**src/rtl/demux8_pkg.sv**
```systemverilog
`default_nettype none
// +-----------------------------------------------------------------+
// | demux8_pkg : shared types/constants for the 8-channel demux     |
// | Rev 1.0                                                         |
// +-----------------------------------------------------------------+
package demux8_pkg;

    localparam int CHANNELS = 8;

    typedef enum logic [1:0] {
        ST_IDLE = 2'd0,
        ST_SCAN = 2'd1,
        ST_DONE = 2'd2
    } state_t;

    function automatic logic [CHANNELS-1:0] sel_to_onehot(input logic [2:0] sel);
        return CHANNELS'(1) << sel;
    endfunction

endpackage
`default_nettype wire

```
**src/rtl/demultiplexer8_seq_if.sv**
```systemverilog
`default_nettype none
// +-----------------------------------------------------------------+
// | demux8_if : byte-stream handshake plus fanned-out channel bus   |
// | Rev 1.0                                                         |
// +-----------------------------------------------------------------+
interface demux8_if #(
    parameter int WIDTH = 8
);
    logic [WIDTH-1:0] din;
    logic             valid;
    logic             ready;
    logic             x;
    logic             y;
    logic             z;
    logic             auto;
    logic [WIDTH-1:0] o1, o2, o3, o4, o5, o6, o7, o8;
    logic [7:0]       stb;
    logic [2:0]       ch;
    logic             frame_done;

    modport master (
        output din, valid, x, y, z, auto,
        input  ready, o1, o2, o3, o4, o5, o6, o7, o8, stb, ch, frame_done
    );

    modport slave (
        input  din, valid, x, y, z, auto,
        output ready, o1, o2, o3, o4, o5, o6, o7, o8, stb, ch, frame_done
    );
endinterface
`default_nettype wire

```
**src/rtl/demux8_scan_ctrl.sv**
```systemverilog
`default_nettype none
// +-----------------------------------------------------------------+
// | demux8_scan_ctrl : routing FSM, scan counter, one-hot write en  |
// | Rev 1.0                                                         |
// +-----------------------------------------------------------------+
module demux8_scan_ctrl
    import demux8_pkg::*;
(
    input  wire logic                clk,
    input  wire logic                rst_n,
    input  wire logic                clr,
    input  wire logic                valid,
    input  wire logic                x,
    input  wire logic                y,
    input  wire logic                z,
    input  wire logic                auto,
    output logic                     ready,
    output logic [2:0]               ch,
    output logic                     frame_done,
    output logic [CHANNELS-1:0]      we
);
    state_t     state_q, state_d;
    logic [2:0] cnt_q, cnt_d;
    logic       fd_q, fd_d;
    logic       w_accept;

    always_comb begin
        ready = (state_q != ST_DONE);
        case (state_q)
            ST_IDLE: ch = auto ? 3'd0 : {x, y, z};
            ST_SCAN: ch = cnt_q;
            default: ch = 3'd0;
        endcase

        // a clear drops any transfer presented in the same cycle
        w_accept = valid & ready & ~clr;
        we       = w_accept ? sel_to_onehot(ch) : '0;

        state_d = state_q;
        cnt_d   = cnt_q;
        fd_d    = 1'b0;
        if (clr) begin
            state_d = ST_IDLE;
            cnt_d   = 3'd0;
        end else begin
            case (state_q)
                ST_IDLE: if (w_accept && auto) begin
                    cnt_d   = 3'd1;
                    state_d = ST_SCAN;
                end
                ST_SCAN: if (w_accept) begin
                    cnt_d = cnt_q + 3'd1;
                    if (cnt_q == 3'd7) begin
                        state_d = ST_DONE;
                        fd_d    = 1'b1;
                    end
                end
                default: state_d = ST_IDLE;
            endcase
        end
    end

    always_ff @(posedge clk or negedge rst_n) begin
        if (!rst_n) begin
            state_q <= ST_IDLE;
            cnt_q   <= 3'd0;
            fd_q    <= 1'b0;
        end else begin
            state_q <= state_d;
            cnt_q   <= cnt_d;
            fd_q    <= fd_d;
        end
    end

    assign frame_done = fd_q;

endmodule
`default_nettype wire

```
**src/rtl/demultiplexer8_seq.sv**
```systemverilog
`default_nettype none
// +-----------------------------------------------------------------+
// | demultiplexer8_seq : registered 1-to-8 byte distributor         |
// | Optional synchronous clear input when DEMUX8_CLEAR_EN defined.  |
// | Rev 1.0                                                         |
// +-----------------------------------------------------------------+
module demultiplexer8_seq
    import demux8_pkg::*;
#(
    parameter int               WIDTH   = 8,
    parameter logic [WIDTH-1:0] RST_VAL = '0
) (
    input  wire logic clk,
    input  wire logic rst_n,
`ifdef DEMUX8_CLEAR_EN
    input  wire logic clr,
`endif
    demux8_if.slave   bus
);
    logic                w_clr;
    logic [CHANNELS-1:0] w_we;
    logic [CHANNELS-1:0] stb_q, stb_d;
    logic [WIDTH-1:0]    o_q [CHANNELS];
    logic [WIDTH-1:0]    o_d [CHANNELS];

`ifdef DEMUX8_CLEAR_EN
    assign w_clr = clr;
`else
    assign w_clr = 1'b0;
`endif

    demux8_scan_ctrl u_ctrl (
        .clk        (clk),
        .rst_n      (rst_n),
        .clr        (w_clr),
        .valid      (bus.valid),
        .x          (bus.x),
        .y          (bus.y),
        .z          (bus.z),
        .auto       (bus.auto),
        .ready      (bus.ready),
        .ch         (bus.ch),
        .frame_done (bus.frame_done),
        .we         (w_we)
    );

    generate
        for (genvar k = 0; k < CHANNELS; k++) begin : g_ch
            always_comb begin
                o_d[k] = o_q[k];
                if (w_clr)
                    o_d[k] = RST_VAL;
                else if (w_we[k])
                    o_d[k] = bus.din;
            end

            always_ff @(posedge clk or negedge rst_n) begin
                if (!rst_n)
                    o_q[k] <= RST_VAL;
                else
                    o_q[k] <= o_d[k];
            end
        end
    endgenerate

    always_comb begin
        stb_d = w_clr ? '0 : w_we;
    end

    always_ff @(posedge clk or negedge rst_n) begin
        if (!rst_n)
            stb_q <= '0;
        else
            stb_q <= stb_d;
    end

    assign bus.stb = stb_q;
    assign bus.o1  = o_q[0];
    assign bus.o2  = o_q[1];
    assign bus.o3  = o_q[2];
    assign bus.o4  = o_q[3];
    assign bus.o5  = o_q[4];
    assign bus.o6  = o_q[5];
    assign bus.o7  = o_q[6];
    assign bus.o8  = o_q[7];

endmodule
`default_nettype wire

```
**src/flat_wrapper.sv**
```systemverilog
// flat-port wrapper written by rule: the top's interface ports become plain ports
module demultiplexer8_seq_flat import demux8_pkg::*;
#(
    parameter int               WIDTH   = 8,
    parameter logic [WIDTH-1:0] RST_VAL = '0
)
  (clk, rst_n, bus_din, bus_valid, bus_x, bus_y, bus_z, bus_auto, bus_ready, bus_o1, bus_o2, bus_o3, bus_o4, bus_o5, bus_o6, bus_o7, bus_o8, bus_stb, bus_ch, bus_frame_done);
  demux8_if #(.WIDTH(WIDTH)) bus_i ();
  input  wire logic clk;
  input  wire logic rst_n;
  input wire logic [$bits(bus_i.din)-1:0] bus_din;
  input wire logic [$bits(bus_i.valid)-1:0] bus_valid;
  input wire logic [$bits(bus_i.x)-1:0] bus_x;
  input wire logic [$bits(bus_i.y)-1:0] bus_y;
  input wire logic [$bits(bus_i.z)-1:0] bus_z;
  input wire logic [$bits(bus_i.auto)-1:0] bus_auto;
  output wire logic [$bits(bus_i.ready)-1:0] bus_ready;
  output wire logic [$bits(bus_i.o1)-1:0] bus_o1;
  output wire logic [$bits(bus_i.o2)-1:0] bus_o2;
  output wire logic [$bits(bus_i.o3)-1:0] bus_o3;
  output wire logic [$bits(bus_i.o4)-1:0] bus_o4;
  output wire logic [$bits(bus_i.o5)-1:0] bus_o5;
  output wire logic [$bits(bus_i.o6)-1:0] bus_o6;
  output wire logic [$bits(bus_i.o7)-1:0] bus_o7;
  output wire logic [$bits(bus_i.o8)-1:0] bus_o8;
  output wire logic [$bits(bus_i.stb)-1:0] bus_stb;
  output wire logic [$bits(bus_i.ch)-1:0] bus_ch;
  output wire logic [$bits(bus_i.frame_done)-1:0] bus_frame_done;
  assign bus_i.din = bus_din;
  assign bus_i.valid = bus_valid;
  assign bus_i.x = bus_x;
  assign bus_i.y = bus_y;
  assign bus_i.z = bus_z;
  assign bus_i.auto = bus_auto;
  assign bus_ready = bus_i.ready;
  assign bus_o1 = bus_i.o1;
  assign bus_o2 = bus_i.o2;
  assign bus_o3 = bus_i.o3;
  assign bus_o4 = bus_i.o4;
  assign bus_o5 = bus_i.o5;
  assign bus_o6 = bus_i.o6;
  assign bus_o7 = bus_i.o7;
  assign bus_o8 = bus_i.o8;
  assign bus_stb = bus_i.stb;
  assign bus_ch = bus_i.ch;
  assign bus_frame_done = bus_i.frame_done;
  demultiplexer8_seq #(.WIDTH(WIDTH), .RST_VAL(RST_VAL)) u_core (.clk(clk), .rst_n(rst_n), .bus(bus_i));
endmodule
```
**config.mk**
```make
export PLATFORM = ihp-sg13g2
export DESIGN_NAME = demultiplexer8_seq_flat
export DESIGN_NICKNAME = d
export VERILOG_FILES = /design/src/rtl/demux8_pkg.sv /design/src/rtl/demultiplexer8_seq_if.sv /design/src/rtl/demux8_scan_ctrl.sv /design/src/rtl/demultiplexer8_seq.sv /design/src/flat_wrapper.sv
export SDC_FILE = /design/constraint.sdc
export NUM_CORES = 1
export LEC_CHECK = 0
export BUFFER_PORTS_ARGS = -buffer_cell sg13g2_buf_2
export CAP_MARGIN = 20
export CORE_ASPECT_RATIO = 2
export CORE_UTILIZATION = 47
export CTS_CLUSTER_DIAMETER = 150
export DETAILED_ROUTE_END_ITERATION = 16
export GPL_TIMING_DRIVEN = 0
export PLACE_DENSITY = 0.8
export SKIP_LAST_GASP = 1
export SYNTH_ARGS = -nofsm -noshare
export SYNTH_HDL_FRONTEND = slang
export SYNTH_HIERARCHICAL = 1
export SYNTH_SLANG_ARGS = --single-unit
```
**constraint.sdc**
```tcl
create_clock -name clk -period 1.31 [get_ports clk]
set_clock_uncertainty 0.2 [all_clocks]
set_input_delay 0.131 -clock clk [delete_from_list [all_inputs] [get_ports clk]]
set_output_delay 0.131 -clock clk [all_outputs]
set_load 0.01 [all_outputs]
```
* Word-level counts from Yosys, hierarchy flattened
Cells that the tools add are included.
W data, S select, Z words.
** Word-level totals
- Latch bits :: 0
- RAM bits :: 0
- Logic and storage cells :: 39
- Register bits after elaboration :: 78
- Input bits :: 15
- Bits in read-only memories :: 0
- Memories :: 0
** Cells by class
- Bitwise operators :: 1
- Add/subtract/negate cells :: 1
- Shifts and indexed selects :: 1
- Div/mod/pow operators :: 0
- Eq/ne operators :: 6
- Reductions and logical operators :: 5
- $lt $le $gt $ge :: 0
- Muxes and demuxes :: 13
- $mul :: 0
** Operators with widths (number)
- $pmux W3 S2 :: 2
- $mux W3 :: 3
- $mux W8 :: 1
- $ne A2 B2 Y1 const B :: 4
- $shl A1 B3 Y8 const A :: 1
- $mux W2 :: 3
- $reduce_and A3 Y1 :: 2
- $pmux W2 S2 :: 1
- $add A3 B1 Y3 const B :: 1
- $eq A3 B3 Y1 const B :: 1
- $mux W1 :: 3
- $eq A2 B1 Y1 const B :: 1
- $logic_not A2 Y1 :: 1
- $reduce_bool A2 Y1 :: 1
- $and A1 B1 Y1 :: 1
- $logic_and A1 B1 Y1 :: 1

* Longest topological paths before layout
Gate-level depths: netlist (run 1).
- Depth after elaboration :: 5
- Depth in mapped cells :: 6
- Depth with buffers taken out :: 5

* Hierarchy
The synthesis (run 1) kept the hierarchy.
** By module, submodules not included
- demultiplexer8_seq :: cells each 145, area an instance 5058.5 um^2, instances 1
- demux8_scan_ctrl :: cells each 57, area an instance 743.8 um^2, instances 1

* Worst setup path before layout (run 1)
OpenSTA, ideal clock, no wires.
- Path kind :: register -> register
- Start point :: reg u_core.u_ctrl.state_q[0]
- End point :: reg u_core.o_q, in the netlist u_core/bus.o8[0]
- Required time :: 0.988 ns
- Setup slack :: -0.144 ns
- Library setup time :: 0.122 ns
- Arrival time :: 1.132 ns
- Stages on the path, launching flop included :: 7
- Buffers on the path :: 1
- Cells stage by stage :: dfrbpq_1 nor2b_2 a22oi_1 nand2b_1 nor3_1 buf_16 mux2_1
** Between the ends
- Cells in the longest elaborated chain, start to end :: 4
** RTL lines
- start, declared :: line demux8_scan_ctrl.sv:22 : state_t state_q, state_d;
- start signal, assigned :: line demux8_scan_ctrl.sv:69 : state_q <= state_d;
- $eq A2 B1 Y1 or $logic_not A2 Y1 (tied branches) :: line demux8_scan_ctrl.sv:29 : case (state_q)
- $pmux W3 S2 :: line demux8_scan_ctrl.sv:29
- $shl A1 B3 Y8 :: line demux8_pkg.sv:17 : return CHANNELS'(1) << sel;
- $mux W8 (*) :: line demux8_scan_ctrl.sv:37 : we = w_accept ? sel_to_onehot(ch) : '0;
- net u_core.stb_d[7] :: line demultiplexer8_seq.sv:22 : logic [CHANNELS-1:0] stb_q, stb_d;
- end signal, assigned by index :: line demultiplexer8_seq.sv:61 : o_q[k] <= o_d[k];
- end, declared :: line demultiplexer8_seq.sv:23 : logic [WIDTH-1:0] o_q [CHANNELS];
The timed path passes the listed nets; every way through them passes the cells marked *.
A chain may end at the register's enable or synchronous reset.

* Worst setup path after layout (run 1)
- Start point :: reg u_core.u_ctrl.state_q[0]
- End point :: reg u_core.o_q, in the netlist u_core/bus.o6[4]
Same word-level chain as after synthesis.

==> impl_metrics.xml, run 1 <==
<?xml version="1.0" encoding="UTF-8"?>
<metrics>
  <group name="floorplan">
    <metric name="die_area" unit="sq mm">0.0218</metric>
    <metric name="chipWidth" unit="um">114</metric>
    <metric name="initial_core_utilization" unit="">0.479</metric>
    <metric name="die_h" unit="um">192</metric>
    <metric name="tap_cells" unit="">0</metric>
    <metric name="floorplan.rows" unit="">41</metric>
    <metric name="boundaryPins" unit="">92</metric>
    <metric name="core_region_area" unit="sq mm">0.0121</metric>
  </group>
  <group name="sta">
    <metric name="timing_max_transition_violations_final" unit="">0</metric>
    <metric name="max_freq" unit="MHz">672</metric>
    <metric name="final_period_minus_worst_setup_slack" unit="ps">1490</metric>
    <metric name="setup_viol" unit="">68</metric>
    <metric name="fin_setup_tns" unit="ps">-10230</metric>
    <metric name="final-hold-violation-count" unit="">0</metric>
    <metric name="max_slew.worst_pin.slew" unit="ps">239</metric>
    <metric name="setup_repair_after_global_routing_missed_its_margin" unit="">true</metric>
    <metric name="number_of_max_fanout_violations_in_the_final_report" unit="">1</metric>
    <metric name="postLayoutSetupSlackWorst" unit="ps">-178</metric>
    <metric name="period_share" unit="">1.14</metric>
    <metric name="slew_headroom" unit="">0.905</metric>
  </group>
  <group name="clock_tree">
    <metric name="clk_transition_reported_paths" unit="ps">30</metric>
    <metric name="htree_num_levels" unit="">4</metric>
    <metric name="numCtsBuffers" unit="">17</metric>
    <metric name="tritoncts_clock_tree" unit="">built</metric>
    <metric name="cts.sinks" unit="">78</metric>
    <metric name="clock-root-buffer" unit="">sg13g2_buf_8</metric>
    <metric name="clkLatencyLatePin" unit="ps">290</metric>
    <metric name="cts_max_path_buffers" unit="">2</metric>
  </group>
  <group name="global_route">
    <metric name="number_of_antenna_violations_at_the_first_check_in_global_routing" unit="">0</metric>
    <metric name="overflow" unit="">0</metric>
    <metric name="gr-usage-all-layers" unit="">0.0773</metric>
    <metric name="first_global_vias" unit="">2282</metric>
    <metric name="largest_net_degree_at_the_start_of_global_routing" unit="">17</metric>
    <metric name="grt_pass1_wl" unit="um">17200</metric>
  </group>
  <group name="run_status">
    <metric name="failed_checks" unit="">max-fanout violations, negative setup slack</metric>
    <metric name="outcome" unit="">complete, but fails checks</metric>
  </group>
  <group name="pwr">
    <metric name="share_comb_of_total_power" unit="">0.122</metric>
    <metric name="seq_power_share" unit="">0.523</metric>
    <metric name="sw_frac_of_total" unit="">0.175</metric>
    <metric name="pwr-share-clk" unit="">0.355</metric>
    <metric name="power_density" unit="mW/mm^2">940</metric>
    <metric name="power.ir.vdd_worst" unit="uV">6470</metric>
    <metric name="switching_power" unit="mW">1.34</metric>
    <metric name="design_power" unit="mW">7.64</metric>
    <metric name="cell_internal_power_dissipation" unit="mW">6.30</metric>
    <metric name="p_leak" unit="nW">334</metric>
  </group>
  <group name="layout">
    <metric name="final_core_utilization" unit="">0.670</metric>
    <metric name="drive_above_1_share" unit="">0.371</metric>
    <metric name="area_growth_syn_to_layout" unit="%">40.0</metric>
    <metric name="num-nets-final" unit="">385</metric>
    <metric name="layout_common_cells" unit="">96 x sg13g2_buf_2, 76 x sg13g2_dfrbpq_1, 65 x sg13g2_mux2_1, 47 x sg13g2_buf_1, 24 x sg13g2_buf_16</metric>
    <metric name="n_antenna_cell" unit="">0</metric>
    <metric name="final_cell_count_no_fill" unit="">383</metric>
    <metric name="seqCellArea" unit="sq mm">0.00382</metric>
    <metric name="multi_input_area" unit="sq mm">0.00165</metric>
    <metric name="nFillCells" unit="">515</metric>
    <metric name="layout.cells.most_common" unit="">sg13g2_buf_2</metric>
  </group>
  <group name="route">
    <metric name="num_vias" unit="">2155</metric>
    <metric name="wl_per_cell" unit="um">31.4</metric>
    <metric name="drt_first_iter_violations" unit="">76</metric>
    <metric name="postRouteAntennaNets" unit="">0</metric>
    <metric name="viasPerCell" unit="">5.63</metric>
    <metric name="wirelength" unit="um">12000</metric>
    <metric name="drc" unit="">0</metric>
    <metric name="drt_pre_antenna_iters" unit="">4</metric>
  </group>
  <group name="place">
    <metric name="gp_congestion" unit="">0.513</metric>
    <metric name="place_inst" unit="">311</metric>
    <metric name="port_buffers" unit="">91</metric>
    <metric name="detailedPlace.worstSlack" unit="ps">-367</metric>
    <metric name="dp_hpwl" unit="um">8660</metric>
  </group>
  <group name="critical_path">
    <metric name="worst_r2r_startpoint" unit="">u_core/u_ctrl/state_q[0]</metric>
    <metric name="crit_path_max_incr_delay" unit="ps">210</metric>
    <metric name="worst_path_max_delay_cell" unit="">sg13g2_dfrbpq_2</metric>
    <metric name="setup.reg_to_reg.worst_slack" unit="ps">-180</metric>
    <metric name="worst-path-max-fanout" unit="">8</metric>
    <metric name="cp_data_arrival_time" unit="ps">1460</metric>
    <metric name="critical_path_class" unit="">reg2reg</metric>
    <metric name="endpoint_type_of_the_worst_setup_path" unit="">register</metric>
    <metric name="timing.critical_path.cells" unit="">nor2b_2 -&gt; a22oi_1 -&gt; nand2b_2 -&gt; buf_2 -&gt; nor2_2 -&gt; buf_16 -&gt; mux2_1</metric>
    <metric name="crit_family" unit="">simple AND/OR/NAND/NOR gates</metric>
    <metric name="cp_num_buf_inv" unit="">2</metric>
    <metric name="critical_path.reg2reg.endpoint" unit="">u_core/bus.o6[4]</metric>
    <metric name="worst_r2r_path_depth" unit="">7</metric>
    <metric name="setup.worst_path.start_class" unit="">register</metric>
    <metric name="required" unit="ps">1280</metric>
  </group>
  <group name="synthesis">
    <metric name="synth_cell_type_count" unit="">20</metric>
    <metric name="yosysSeqAreaShare" unit="">0.659</metric>
    <metric name="synth.ff_latch_count" unit="">78</metric>
    <metric name="syn-cell-area" unit="sq mm">0.00580</metric>
    <metric name="synth_warnings" unit="">5</metric>
    <metric name="netlist_instances" unit="">202</metric>
    <metric name="syn_area_per_cell" unit="sq um">28.7</metric>
    <metric name="post_synthesis_simple_gate_area_fraction" unit="">0.0582</metric>
    <metric name="largest_family_of_logic_cells_by_synthesized_area" unit="">multiplexers</metric>
    <metric name="synth-compound-area-share" unit="">0.0125</metric>
    <metric name="synth.area.mux_share" unit="">0.203</metric>
    <metric name="synthXorXnorAreaFrac" unit="">0</metric>
  </group>
  <group name="worst_hold_path">
    <metric name="hold_path_depth" unit="">5</metric>
    <metric name="hold_path.class" unit="">in2reg</metric>
    <metric name="min_to" unit="">u_core/bus.stb[7]</metric>
    <metric name="hold_wc_startpoint" unit="">bus_valid</metric>
  </group>
  <group name="run">
    <metric name="max-cap-violations" unit="">0</metric>
  </group>
</metrics>
-- power by group through the flow --
stage / clock [mW] / combinational, mW / sequential, mW
6_report: 2.71 / 0.930 / 3.99
5_1_grt: 2.84 / 0.993 / 4.03
4_1_cts: 2.74 / 0.932 / 4.00
3_5_place_dp: 0 / 0.889 / 4.01
3_3_place_gp: 0 / 0.850 / 4.01
2_1_floorplan: 0 / 0.295 / 4.07
-- sequential cells by signal, indices dropped and copies added, names as in the netlist --
register / cells
u_core/bus.o7: 8
u_core/bus.o5: 8
u_core/u_ctrl/cnt_q: 3
u_core/bus.stb: 8
u_core/bus.o3: 8
u_core/bus.o8: 8
u_core/bus.o4: 8
u_core/bus.o6: 8
u_core/u_ctrl/state_q: 2
u_core/bus.o1: 8
u_core/bus.o2: 8
u_core/u_ctrl/frame_done: 1
-- through the flow --
stage	hold WS, ps	cell area, sq um
6_report	49.7	8120
5_1_grt	37.3	8120
4_1_cts	-95.0	8060
3_5_place_dp	107	6800
3_3_place_gp	108	6700
2_1_floorplan	28.0	5870
-- kinds of logic after synthesis --
logic type,count (synthesis)
buf+inv,12
other cells,1
flops,78
mux,65
simple gates,39
compound gates,7
-- routing by layer --
layer,up-vias,wire length (um),GRT usage
Metal1,1113,-,-
Metal3,23,4440,0.103
Metal2,1019,7480,0.218
Metal4,0,112,0
Metal5,-,0,0
-- how the worst max path moves through the flow --
| stage | slack [ps] | cells after the start | startpoint | endpoint |
|---|---|---|---|---|
| CTS | -180 | 8 | u_core/u_ctrl/state_q[0] | u_core/bus.o4[3] |
| global placement | -220 | 6 | u_core/u_ctrl/state_q[0] | u_core/bus.o8[1] |
| global route | -240 | 7 | u_core/u_ctrl/state_q[0] | u_core/bus.o6[4] |
| finish | -180 | 7 | u_core/u_ctrl/state_q[0] | u_core/bus.o6[4] |
| floorplan | -60 | 6 | u_core/u_ctrl/state_q[0] | u_core/bus.o8[0] |
| detailed placement | -370 | 7 | u_core/u_ctrl/state_q[0] | u_core/bus.o5[5] |
-- synthesized netlist by cell type --
library cell / instances / share of area
sg13g2_nor3_1: 4 / 0.0063
sg13g2_nor2_1: 11 / 0.014
sg13g2_inv_1: 4 / 0.0038
sg13g2_nand3b_1: 1 / 0.0022
sg13g2_buf_16: 8 / 0.063
sg13g2_dfrbpq_1: 78 / 0.66
sg13g2_nand2_1: 5 / 0.0063
sg13g2_or2_2: 1 / 0.0019
sg13g2_nor4_1: 1 / 0.0019
sg13g2_a21oi_1: 3 / 0.0047
sg13g2_nand2b_1: 5 / 0.0078
sg13g2_nand4_1: 1 / 0.0019
sg13g2_nor2b_2: 1 / 0.0022
sg13g2_a21o_1: 1 / 0.0022
sg13g2_a22oi_1: 3 / 0.0056
sg13g2_tielo: 1 / 0.0013
sg13g2_mux2_1: 65 / 0.20
sg13g2_nand3_1: 3 / 0.0047
sg13g2_nor2b_1: 5 / 0.0078
sg13g2_and2_1: 1 / 0.0016
-- worst min-delay path, delay by kind of cell --
kind,cells,cell delay [ps]
buffers and inverters,1,70
and+or+nand+nor,4,290
-- final cells by class --
| class | count | area share |
|---|---|---|
| clock buffer | 30 | 0.104 |
| buffer | 8 | 0.0447 |
| inverter | 4 | 0.00290 |
| clock inverter | 2 | 0.00134 |
| multi-input combinational | 111 | 0.203 |
| tie | 5 | 0.00447 |
| sequential | 78 | 0.471 |
| timing repair buffer | 145 | 0.169 |
-- timing repair --
action | 4_1_cts | 5_1_grt
pin swaps | 10 | 7
hold buffers | 11 | 1
resized for setup | 5 | 8
hold endpoints to repair | 70 | 8
setup buffers | 24 | 6
gates cloned | 0 | 0
setup endpoints to repair | 75 | 84
No activity file was read; power rests on OpenSTA's default activity.
==> run 2, diff against run 1 <==
--- a/config.mk
+++ b/config.mk
@@ -7,12 +7,14 @@
 export LEC_CHECK = 0
 export BUFFER_PORTS_ARGS = -buffer_cell sg13g2_buf_2
 export CAP_MARGIN = 20
+export CELL_PAD_IN_SITES_DETAIL_PLACEMENT = 0
+export CELL_PAD_IN_SITES_GLOBAL_PLACEMENT = 2
 export CORE_ASPECT_RATIO = 2
-export CORE_UTILIZATION = 47
+export CORE_UTILIZATION = 38
 export CTS_CLUSTER_DIAMETER = 150
 export DETAILED_ROUTE_END_ITERATION = 16
 export GPL_TIMING_DRIVEN = 0
-export PLACE_DENSITY = 0.8
+export PLACE_DENSITY = 0.84
 export SKIP_LAST_GASP = 1
 export SYNTH_ARGS = -nofsm -noshare
 export SYNTH_HDL_FRONTEND = slang
==> constraint.sdc (replaced) <==
create_clock -name clk -period 1.6 [get_ports clk]
set_clock_uncertainty 0.2 [all_clocks]
set_input_delay 0.16 -clock clk [delete_from_list [all_inputs] [get_ports clk]]
set_output_delay 0.16 -clock clk [all_outputs]
set_load 0.01 [all_outputs]
==> run 2 against run 1 <==
  * The run ends with max-fanout violations unresolved
  * Total power down 20%
  * Core utilization shrank 14 points
  * Combinational power down 21%
  * Die area grew 18%
  * Global-route usage shrank 1.2 points
  * Fmax decreased by 2.9%
  * Final area decreased by 3.3%
  * Register-to-register slack gained 250 ps
  * Sequential share of layout area up 1.6 points
  * Worst setup slack gained 250 ps
  * Sequential power decreased by 18%
  * Non-clock buffer count is 19 lower
  * Largest cell class unchanged
  * Highest routed layer unchanged
==> impl_metrics.xml, run 2 (synthesized netlist as in run 1, its figures left out) <==
<?xml version="1.0" encoding="UTF-8"?>
<metrics>
  <group name="run_status">
    <metric name="outcome" unit="">complete, but fails checks</metric>
    <metric name="failed_checks" unit="">max-fanout violations</metric>
  </group>
  <group name="clock_tree">
    <metric name="tritoncts_clock_tree" unit="">built</metric>
    <metric name="cts.sinks" unit="">78</metric>
    <metric name="clkLatencyLatePin" unit="ps">290</metric>
    <metric name="clk_transition_reported_paths" unit="ps">30</metric>
    <metric name="htree_num_levels" unit="">4</metric>
    <metric name="numCtsBuffers" unit="">17</metric>
    <metric name="cts_max_path_buffers" unit="">2</metric>
    <metric name="clock-root-buffer" unit="">sg13g2_buf_8</metric>
  </group>
  <group name="floorplan">
    <metric name="chipWidth" unit="um">122</metric>
    <metric name="core_region_area" unit="sq mm">0.0148</metric>
    <metric name="initial_core_utilization" unit="">0.393</metric>
    <metric name="die_area" unit="sq mm">0.0257</metric>
    <metric name="die_h" unit="um">210</metric>
    <metric name="floorplan.rows" unit="">45</metric>
    <metric name="boundaryPins" unit="">92</metric>
    <metric name="tap_cells" unit="">0</metric>
  </group>
  <group name="route">
    <metric name="num_vias" unit="">2021</metric>
    <metric name="routed-wl-metal3" unit="um">4690</metric>
    <metric name="drc" unit="">0</metric>
    <metric name="drt_first_iter_violations" unit="">78</metric>
    <metric name="route.metal4.wl" unit="um">204</metric>
    <metric name="wirelength" unit="um">11600</metric>
    <metric name="viasPerCell" unit="">5.76</metric>
    <metric name="topRoutingLayerUsed" unit="">Metal4</metric>
    <metric name="drt_pre_antenna_iters" unit="">4</metric>
    <metric name="wl_per_cell" unit="um">33.0</metric>
    <metric name="metal2Wirelength" unit="um">6680</metric>
    <metric name="postRouteAntennaNets" unit="">0</metric>
  </group>
  <group name="sta">
    <metric name="setup_repair_after_global_routing_missed_its_margin" unit="">true</metric>
    <metric name="max_freq" unit="MHz">652</metric>
    <metric name="setup_viol" unit="">0</metric>
    <metric name="number_of_max_fanout_violations_in_the_final_report" unit="">1</metric>
    <metric name="timing_max_transition_violations_final" unit="">0</metric>
    <metric name="slew_headroom" unit="">0.909</metric>
    <metric name="final_period_minus_worst_setup_slack" unit="ps">1530</metric>
    <metric name="max_slew.worst_pin.slew" unit="ps">227</metric>
    <metric name="period_share" unit="">0.958</metric>
    <metric name="final-hold-violation-count" unit="">0</metric>
  </group>
  <group name="place">
    <metric name="gp_congestion" unit="">0.535</metric>
    <metric name="placement.cell_area" unit="sq mm">0.00676</metric>
    <metric name="port_buffers" unit="">91</metric>
    <metric name="dp_hpwl" unit="um">8900</metric>
  </group>
  <group name="layout">
    <metric name="nFillCells" unit="">777</metric>
    <metric name="final_core_utilization" unit="">0.532</metric>
    <metric name="layout.cells.most_common" unit="">sg13g2_buf_2</metric>
    <metric name="drive_above_1_share" unit="">0.373</metric>
    <metric name="num-nets-final" unit="">366</metric>
    <metric name="n_antenna_cell" unit="">0</metric>
    <metric name="final_cell_area" unit="sq mm">0.00786</metric>
    <metric name="layout_common_cells" unit="">91 x sg13g2_buf_2, 78 x sg13g2_dfrbpq_1, 65 x sg13g2_mux2_1, 24 x sg13g2_buf_16, 21 x sg13g2_buf_1</metric>
    <metric name="area_growth_syn_to_layout" unit="%">35.4</metric>
  </group>
  <group name="pwr">
    <metric name="p_leak" unit="nW">506</metric>
    <metric name="design_power" unit="mW">6.10</metric>
    <metric name="power_density" unit="mW/mm^2">776</metric>
    <metric name="power.ir.vdd_worst" unit="uV">6880</metric>
  </group>
  <group name="critical_path">
    <metric name="endpoint_type_of_the_worst_setup_path" unit="">register</metric>
    <metric name="required" unit="ps">1570</metric>
    <metric name="critical_path_class" unit="">reg2reg</metric>
    <metric name="cp_data_arrival_time" unit="ps">1500</metric>
    <metric name="worst-path-max-fanout" unit="">8</metric>
    <metric name="setup.worst_path.start_class" unit="">register</metric>
    <metric name="worst_r2r_path_depth" unit="">8</metric>
  </group>
  <group name="global_route">
    <metric name="overflow" unit="">0</metric>
    <metric name="gr-usage-all-layers" unit="">0.0649</metric>
    <metric name="grt_pass1_wl" unit="um">17300</metric>
    <metric name="largest_net_degree_at_the_start_of_global_routing" unit="">17</metric>
    <metric name="first_global_vias" unit="">2195</metric>
    <metric name="number_of_antenna_violations_at_the_first_check_in_global_routing" unit="">0</metric>
  </group>
  <group name="worst_hold_path">
    <metric name="hold_path.class" unit="">in2async</metric>
  </group>
  <group name="run">
    <metric name="max-cap-violations" unit="">0</metric>
  </group>
</metrics>
[run 2: changes by cell type in the layout (fill, tap and decap cells not counted), sizes merged]
cell	delta
buf	-31
dlygate4sd3	-1
[run 2: per-stage QoR]
step           hold slack, ps  cells  setup WS [ps]  TNS (ps)
2_1_floorplan            57.0    206            146         0
3_3_place_gp              108    297          -45.8      -306
3_5_place_dp              109    311           -119     -2930
4_1_cts                  12.0    345           1.24         0
5_1_grt                  8.21    351          -41.9      -552
6_report                 3.16    351           67.4         0
[run 2: layer usage]
| layer | up-vias | track usage |
|---|---|---|
| Metal1 | 1067 | - |
| Metal2 | 936 | 0.170 |
| Metal3 | 18 | 0.0953 |
| Metal4 | 0 | 0 |
| Metal5 | - | 0 |
[run 2: worst max-delay path, stage by stage, from the launching register on]
cell and delay, ps:
sg13g2_dfrbpq_1 180, sg13g2_buf_4 110, sg13g2_nor2b_2 140, sg13g2_a22oi_1 140
sg13g2_nand2b_2 170, sg13g2_buf_1 90, sg13g2_nor2_2 110, sg13g2_buf_16 110
sg13g2_mux2_1 150
[run 2: timing repair]
action / in CTS / in global routing
setup endpoints to repair: 56 / 65
pin swaps: 2 / 5
cloned: 0 / 0
endpoints found under the hold margin: 68 / 0
resized for setup: 5 / 7
setup buffers: 3 / 7
hold buffers: 12 / 0
[run 2: report_power, final]
group	internal [mW]	switching, mW
Sequential	3.14	0.126
Clock	1.50	0.600
Combinational	0.422	0.317
[run 2: final timing paths]
check                                         start                       end  slack (ps)
min in group clk                              bus_y         u_core/bus.stb[6]         100
max in group asynchronous                     rst_n          u_core/bus.o4[1]         540
min reg2reg                        u_core/bus.o7[2]          u_core/bus.o7[2]         110
max reg2reg                u_core/u_ctrl/state_q[0]          u_core/bus.o4[7]          70
max                        u_core/u_ctrl/state_q[0]          u_core/bus.o4[7]          70
min                                           rst_n  u_core/u_ctrl/state_q[0]           3
[run 2: layout make-up]
cell class / instances / area (sq um) / area share
Timing Repair Buffer: 126 / 1220 / 0.155
Multi-Input combinational cell: 111 / 1640 / 0.208
Clock buffer: 17 / 749 / 0.0954
Buffer: 8 / 363 / 0.0462
Tie cell: 5 / 36.3 / 0.00462
Inverter: 4 / 21.8 / 0.00277
Clock inverter: 2 / 10.9 / 0.00139
Sequential cell: 78 / 3820 / 0.486
